**config.mk**
```make
export PLATFORM = ihp-sg13g2
export DESIGN_NAME = mdu_seq
export DESIGN_NICKNAME = d
export VERILOG_FILES = /design/src/rtl/mdu_seq.sv
export SDC_FILE = /design/constraint.sdc
export NUM_CORES = 1
export LEC_CHECK = 0
export BUFFER_PORTS_ARGS = -buffer_cell sg13g2_buf_4
export CAP_MARGIN = 20
export CORE_ASPECT_RATIO = 1.4
export CORE_MARGIN = 18
export CORE_UTILIZATION = 45
export CTS_CLUSTER_DIAMETER = 60
export DETAILED_ROUTE_END_ITERATION = 16
export PLACE_DENSITY = 0.71
export RECOVER_POWER = 50
export SLEW_MARGIN = 20
export SYNTH_ARGS = -nofsm -noshare
export SYNTH_HDL_FRONTEND = slang
export SYNTH_SLANG_ARGS = --single-unit
```
**constraint.sdc**
```tcl
create_clock -name clk -period 3.8 [get_ports clk]
set_input_delay 0.57 -clock clk [delete_from_list [all_inputs] [get_ports clk]]
set_output_delay 0.57 -clock clk [all_outputs]
set_load 0.05 [all_outputs]
```
**src/rtl/mdu_seq.sv**
```systemverilog
// Sequential multiply/divide unit: radix-2 shift-add multiply and restoring divide,
// WIDTH iterations per operation followed by a sign-fix cycle and a one-cycle done pulse.
module mdu_seq #(
  parameter int WIDTH = 32
) (
  input  logic             clk,
  input  logic             rst,
  input  logic             start,
  input  logic [1:0]       op,
  input  logic [WIDTH-1:0] a,
  input  logic [WIDTH-1:0] b,
  output logic             busy,
  output logic             done,
  output logic [WIDTH-1:0] hi,
  output logic [WIDTH-1:0] lo,
  output logic             div_by_zero
);

  localparam int CW = $clog2(WIDTH) + 1;
  localparam logic [CW-1:0] LAST_STEP = CW'(WIDTH - 1);

  typedef enum logic [1:0] {
    IDLE = 2'd0,
    CALC = 2'd1,
    FIX  = 2'd2,
    DONE = 2'd3
  } state_t;

  function automatic logic [WIDTH-1:0] neg_w(input logic [WIDTH-1:0] x);
    return ~x + {{(WIDTH-1){1'b0}}, 1'b1};
  endfunction

  function automatic logic [2*WIDTH-1:0] neg_2w(input logic [2*WIDTH-1:0] x);
    return ~x + {{(2*WIDTH-1){1'b0}}, 1'b1};
  endfunction

  state_t               state_r;
  logic [CW-1:0]        cnt_r;
  logic [1:0]           op_r;
  logic                 sa_r, sb_r;
  logic [WIDTH-1:0]     ma_r, mb_r;
  logic [2*WIDTH-1:0]   p_r;
  logic                 busy_r, done_r, dbz_r;
  logic [WIDTH-1:0]     hi_r, lo_r;

  logic [WIDTH:0]       mul_sum_s;
  logic [WIDTH:0]       div_shift_s;
  logic [WIDTH:0]       div_diff_s;
  logic [2*WIDTH-1:0]   p_next_s;
  logic [2*WIDTH-1:0]   prod_s;
  logic [WIDTH-1:0]     fix_hi_s, fix_lo_s;
  logic                 fix_dbz_s;

  // One iteration: p_r holds {acc, multiplier} for multiply, {remainder, dividend/quotient} for divide
  always_comb begin
    mul_sum_s   = {1'b0, p_r[2*WIDTH-1:WIDTH]} + (p_r[0] ? {1'b0, ma_r} : {(WIDTH+1){1'b0}});
    div_shift_s = {p_r[2*WIDTH-1:WIDTH], p_r[WIDTH-1]};
    div_diff_s  = div_shift_s - {1'b0, mb_r};
    p_next_s    = p_r;
    if (op_r[1]) begin
      if (!div_diff_s[WIDTH]) begin
        p_next_s = {div_diff_s[WIDTH-1:0], p_r[WIDTH-2:0], 1'b1};
      end else begin
        p_next_s = {div_shift_s[WIDTH-1:0], p_r[WIDTH-2:0], 1'b0};
      end
    end else begin
      p_next_s = {mul_sum_s, p_r[WIDTH-1:1]};
    end
  end

  // Sign correction of the magnitude result; a zero divisor forces an all-ones quotient
  always_comb begin
    prod_s    = p_r;
    fix_hi_s  = p_r[2*WIDTH-1:WIDTH];
    fix_lo_s  = p_r[WIDTH-1:0];
    fix_dbz_s = 1'b0;
    if (op_r[1]) begin
      fix_dbz_s = (mb_r == {WIDTH{1'b0}});
      if (sa_r) begin
        fix_hi_s = neg_w(p_r[2*WIDTH-1:WIDTH]);
      end else begin
        fix_hi_s = p_r[2*WIDTH-1:WIDTH];
      end
      if (fix_dbz_s) begin
        fix_lo_s = {WIDTH{1'b1}};
      end else if (sa_r ^ sb_r) begin
        fix_lo_s = neg_w(p_r[WIDTH-1:0]);
      end else begin
        fix_lo_s = p_r[WIDTH-1:0];
      end
    end else begin
      if (sa_r ^ sb_r) begin
        prod_s = neg_2w(p_r);
      end else begin
        prod_s = p_r;
      end
      fix_hi_s = prod_s[2*WIDTH-1:WIDTH];
      fix_lo_s = prod_s[WIDTH-1:0];
    end
  end

  // Control FSM, datapath state and registered outputs
  always_ff @(posedge clk or negedge rst) begin
    if (!rst) begin
      state_r <= IDLE;
      cnt_r   <= {CW{1'b0}};
      op_r    <= 2'b00;
      sa_r    <= 1'b0;
      sb_r    <= 1'b0;
      ma_r    <= {WIDTH{1'b0}};
      mb_r    <= {WIDTH{1'b0}};
      p_r     <= {(2*WIDTH){1'b0}};
      busy_r  <= 1'b0;
      done_r  <= 1'b0;
      dbz_r   <= 1'b0;
      hi_r    <= {WIDTH{1'b0}};
      lo_r    <= {WIDTH{1'b0}};
    end else begin
      case (state_r)
        IDLE: begin
          done_r <= 1'b0;
          if (start) begin
            op_r    <= op;
            sa_r    <= op[0] & a[WIDTH-1];
            sb_r    <= op[0] & b[WIDTH-1];
            ma_r    <= (op[0] & a[WIDTH-1]) ? neg_w(a) : a;
            mb_r    <= (op[0] & b[WIDTH-1]) ? neg_w(b) : b;
            p_r     <= {{WIDTH{1'b0}}, op[1] ? ((op[0] & a[WIDTH-1]) ? neg_w(a) : a)
                                             : ((op[0] & b[WIDTH-1]) ? neg_w(b) : b)};
            cnt_r   <= {CW{1'b0}};
            busy_r  <= 1'b1;
            state_r <= CALC;
          end else begin
            busy_r  <= 1'b0;
            state_r <= IDLE;
          end
        end
        CALC: begin
          p_r   <= p_next_s;
          cnt_r <= cnt_r + {{(CW-1){1'b0}}, 1'b1};
          if (cnt_r == LAST_STEP) begin
            state_r <= FIX;
          end else begin
            state_r <= CALC;
          end
        end
        FIX: begin
          hi_r    <= fix_hi_s;
          lo_r    <= fix_lo_s;
          dbz_r   <= fix_dbz_s;
          done_r  <= 1'b1;
          state_r <= DONE;
        end
        DONE: begin
          done_r  <= 1'b0;
          busy_r  <= 1'b0;
          state_r <= IDLE;
        end
        default: begin
          done_r  <= 1'b0;
          busy_r  <= 1'b0;
          state_r <= IDLE;
        end
      endcase
    end
  end

  assign busy        = busy_r;
  assign done        = done_r;
  assign hi          = hi_r;
  assign lo          = lo_r;
  assign div_by_zero = dbz_r;

endmodule

```
==> After elaboration in Yosys (flattened, before gate mapping) <==
Cells that the tools add are included.
{ "word_totals": {"word_cells": 65, "input_bits": 69, "register_bits": 207} }
{ "classes": {"eq_ne": 5, "reduce_logical": 8, "n_mux": 23, "addsub": 8, "bitwise": 8} }
{ "op_table": {"columns": ["operator", "count"], "rows": [
  ["2-to-1 mux 32 bit", 9],
  ["2-to-1 mux 64 bit", 4],
  ["adder 32 x 1 -> 32 bit (second input constant)", 4],
  ["inverter 32 bit", 4],
  ["case mux 64 bit (2 select lines)", 1],
  ["adder 64 x 1 -> 64 bit (second input constant)", 1],
  ["inverter 64 bit", 1],
  ["adder 32 x 32 -> 33 bit", 1],
  ["subtractor 33 x 32 -> 33 bit", 1],
  ["logical NOT 32 bit", 1],
  ["case mux 6 bit (2 select lines)", 1],
  ["case mux 2 bit (4 select lines)", 1],
  ["adder 6 x 1 -> 6 bit (second input constant)", 1],
  ["== test 6 x 5 -> 1 bit (second input constant)", 1],
  ["2-to-1 mux 6 bit", 1],
  ["nonzero test 2 bit", 3],
  ["== test 2 bit (second input constant)", 2],
  ["case mux 1 bit (2 select lines)", 2],
  ["AND reduction 2 bit", 2],
  ["2-to-1 mux 1 bit", 3],
  ["bitwise AND 1 bit", 2],
  ["== test 2 x 1 -> 1 bit (second input constant)", 1],
  ["logical NOT 2 bit", 1],
  ["2-to-1 mux 2 bit", 1],
  ["3 further kinds", 3]
]} }

==> Longest topological paths before layout <==
{ "depth": {"word_depth": 6, "ltp_mapped": 22, "depth_no_buf": 14} }

==> Worst setup path after synthesis <==
Ideal clock, no wire load.
{ "synth_path": {"path_kind": "input to register", "startpoint": "in a[0]", "endpoint": "reg p_r[31]", "path_stages": 21, "setup_ns": 0.128, "setup_slack_ns": 0.932, "t_arrival_ns": 2.740, "required_ns": 3.672, "path_buffers": 7, "cell_sequence": "buf_4 nor4_1 and4_1 buf_1 and4_1 buf_2 and4_1 buf_1 nand3_1 buf_2 or4_1 buf_1 or3_1 buf_1 nor3_1 nor2b_1 o21ai_1 mux2_1 nor2_1 a21oi_1 o21ai_1"} }
{ "synth_via": {"elab_chain_len": 6} }
{ "synth_lines": {"columns": ["element", "line", "source"], "rows": [
  ["start: declaration", "10", "input logic [WIDTH-1:0] a,"],
  ["inverter 32 bit", "30", "return ~x + {{(WIDTH-1){1'b0}}, 1'b1};"],
  ["adder 32 x 1 -> 32 bit", "30", null],
  ["2-to-1 mux 32 bit (2 in a row)", "128", "p_r <= {{WIDTH{1'b0}}, op[1] ? ((op[0] & a[WIDTH-1]) ? neg_w(a) : a)"],
  ["2-to-1 mux 64 bit", "122", "if (start) begin"],
  ["case mux 64 bit (2 select lines)", "119", "case (state_r)"],
  ["end signal: assignment", "112", "p_r <= {(2*WIDTH){1'b0}};"],
  ["end signal: assignment", "128", null],
  ["end signal: assignment", "139", "p_r <= p_next_s;"],
  ["end: declaration", "42", "logic [2*WIDTH-1:0] p_r;"]
]} }
No other way between the ends. The select of a mux whose other input is x is not followed.
A chain may end at the register's enable or synchronous reset.

==> Final worst setup path <==
{ "layout_path": {"startpoint": "reg p_r[1]", "endpoint": "reg hi_r[24], in the netlist hi[24]"} }
{ "layout_via": {"elab_chain_len": 4} }
{ "layout_lines": {"columns": ["element", "line", "source"], "rows": [
  ["inverter 64 bit", "34", "return ~x + {{(2*WIDTH-1){1'b0}}, 1'b1};"],
  ["adder 64 x 1 -> 64 bit", "34", null],
  ["2-to-1 mux 64 bit", "92", "if (sa_r ^ sb_r) begin"],
  ["2-to-1 mux 32 bit", "77", "if (op_r[1]) begin"],
  ["end signal: assignment", "116", "hi_r <= {WIDTH{1'b0}};"],
  ["end signal: assignment", "148", "hi_r <= fix_hi_s;"],
  ["end: declaration", "44", "logic [WIDTH-1:0] hi_r, lo_r;"]
]} }
No other way between the ends.

==> reports/qor.yml <==
gp_congestion: 0.519
yosysTopAreaCellShare: 0.337
drtIter0Drc: 1409
wl_per_cell_um: 29.6
ir_drop_mv: 6.10
ys_seq_area_frac: 0.337
path_class: "register to register"
status: "finished, final reports clean"
cp-end-kind: "register"
insertion_delay_ps: 270
clk_transition_reported_paths_ps: 20
syn-num-nets: 2360
path_buf_inv: 0
antenna_found_initial: 0
finalSetupTns_ps: 0
total_power_mw: 6.25
synth_area_leader_cell: "dfrbpq_1"
dieHeight_um: 341
finalHoldViolCount: 0
cp-start-kind: "register"
die_area_sq_um: 86700
ff_latch_area_sq_um: 10100
drv_cap: 0
cts_tree: "done"
dr.pass1.iters: 5
avgViaCountPerCell: 6.81
crit_fanout: 7
die_w_um: 254
nWellTaps: 0
hpwl_um: 58200
finalSetupViolCount: 0
grt_setup_unrepaired: "no"
finalCriticalPeriod_ps: 3250
cp.required_ps: 3930
clockBufferDepth: 3
ctsHtreeMaxLevel: 3
grt_usage: 0.106
crit_path_max_incr_delay_ps: 340
fp-row-count: 80
whs_path_depth: 2
synth-seq-cells: 206
reg2reg_setup_slack_ps: 550
cts_resized: 0
syn-instance-count: 2291
yosys_warnings: 1
num_io_pins: 136
synth.area.top_cells: "dfrbpq_1, o21ai_1, xnor2_1, nand2_1, buf_1"
core_area_sq_um: 65800
cp_slowest_cell: "nand4_1"
total_leakage_power_nw: 2250
timing.slew.headroom: 0.784
drt.antenna.violating_nets: 0
worstPathArrival_ps: 3390
cts_made_buffers: 38
syn_area_per_cell_sq_um: 13.1
drv_fanout: 0
drc: 0
fillers: 3895
grt_max_degree: 9
overflow: 0
drive_gt1_frac: 0.0574
vias: 16354
syn_to_final_growth_pct: 8.88
power_density_nw_per_um2: 192
antenna_cells: 0
r2r_start: "p_r[1]"
cp_top_family: "simple AND/OR/NAND/NOR gates"
final_max_slew_viol_count: 0
reg2regPathDepth: 14
syn_area_sq_um: 29900
io_buffers: 135
start_util: 0.455
grt_pass1_vias: 15389
min_from: "hi[18]"
final_net_count: 2461
min_to: "hi[18]"
cts_setup_buffers: 0
period_share: 0.856
cts_sinks: 206
crit_chain: "nor4_2, and4_1, and4_1, nand4_1, nor4_2, nand4_1, or4_1, nor3_2, nor2b_2, a21o_2, o21ai_1, nor2_2, xor2_1, o21ai_1"
ys_types: 38
fin_worst_skew_ps: 16.7
holdBufCountCts: 0
clock.fmax_mhz: 307
holdCritPathClass: "register to register"
routed_wl_um: 71000
rr_endpoint: "hi[24]"
multi_input_area_sq_um: 16800
root_buffer: "buf_16"
grt_pass1_wl_um: 109000
worstMarginPinSlew_ps: 542
## routing by layer
metal / track usage / share of wire / up-vias / routed length, um
Metal5: 0 / 0.00028 / - / 20
Metal4: 0.00740 / 0.070 / 3 / 5000
Metal3: 0.154 / 0.41 / 769 / 29400
Metal2: 0.279 / 0.52 / 7548 / 36600
Metal1: - / - / 8034 / -
## state kept, by name, summed over array words and instances, names as in the netlist
signal and count:
busy 1, cnt_r 6, div_by_zero 1, done 1, hi 32, lo 32
ma_r 32, mb_r 32, op_r 1, p_r 64, sa_r 1, sb_r 1
state_r 2
## cells in the final DEF, fill, tap and decap left out, drive strengths merged, types with 42 or more instances in the layout
| cell | n |
|---|---|
| a22oi | 94 |
| nand2b | 43 |
| buf | 401 |
| nor2b | 51 |
| dfrbpq | 206 |
| o21ai | 307 |
| xnor2 | 171 |
| nand3 | 44 |
| xor2 | 65 |
| inv | 127 |
| a21oi | 147 |
| nand2 | 281 |
| nor2 | 169 |
| nor3 | 42 |
## layout make-up
class                   count  share of cell area
inverters                 121              0.0202
clock buffers              45              0.0600
multi-input cells        1669               0.514
flip-flops and latches    206               0.310
repair buffers            356              0.0945
clock inverters             6             0.00145
## worst reg2reg max path: cells and delay by family (launching register included)
family	cells	stage delay, ps
DFF	1	250
AOI/OAI and AO/OA	3	600
xor gates and xnor gates	1	120
and+or+nand+nor	10	2140
## power by group
part           total, mW  switching [mW]  internal [mW]
sequential          3.06          0.0944           2.97
combinational      0.791           0.466          0.325
clock               2.40           0.746           1.65
## through the flow
step / cell area (sq um) / hold slack [ps] / instances / utilization / setup WS [ps]
2_1_floorplan: 29900 / 271 / 2291 / - / 932
3_3_place_gp: 31100 / 279 / 2352 / 0.473 / 596
3_5_place_dp: 31100 / 279 / 2352 / 0.473 / 522
4_1_cts: 33100 / 285 / 2403 / 0.503 / 573
5_1_grt: 32600 / 290 / 2403 / 0.496 / 301
6_report: 32600 / 276 / 2403 / 0.496 / 546
## cells in the mapped netlist
cell and instances:
a21o_1 21, a21o_2 1, a21oi_1 143, a21oi_2 4, a221oi_1 38, a22oi_1 94, and2_1 40, and3_1 10
and4_1 7, buf_1 251, buf_16 2, buf_2 25, buf_4 13, buf_8 4, dfrbpq_1 206, inv_1 121
mux2_1 32, nand2_1 280, nand2_2 1, nand2b_1 42, nand2b_2 1, nand3_1 44, nand3b_1 12, nand4_1 15
nor2_1 165, nor2_2 4, nor2b_1 50, nor2b_2 1, nor3_1 39, nor3_2 3, nor4_1 35, nor4_2 5
o21ai_1 307, or2_1 26, or3_1 5, or4_1 8, xnor2_1 171, xor2_1 65
## cell families (layout without fill, tap and decap cells)
kind of cell | Yosys count | count (layout) | share of synthesized area
AOI/OAI and AO/OA | 608 | 608 | 0.200
buffers and inverters | 416 | 528 | 0.103
and+or+nand+nor | 793 | 793 | 0.226
xor gates and xnor gates | 236 | 236 | 0.114
muxes | 32 | 32 | 0.0194
DFF | 206 | 206 | 0.337
## worst max path at each step
stage | start | end | slack [ps] | depth (start not counted)
after floorplan | a[0] | p_r[31] | 930 | 21
after global placement | a[0] | p_r[31] | 600 | 16
after detailed placement | b[0] | p_r[31] | 520 | 15
after CTS | p_r[1] | hi[24] | 570 | 14
after global routing | p_r[0] | p_r[61] | 300 | 17
final | p_r[1] | hi[24] | 550 | 14
Note: power is estimated with default switching activity, not from simulation.
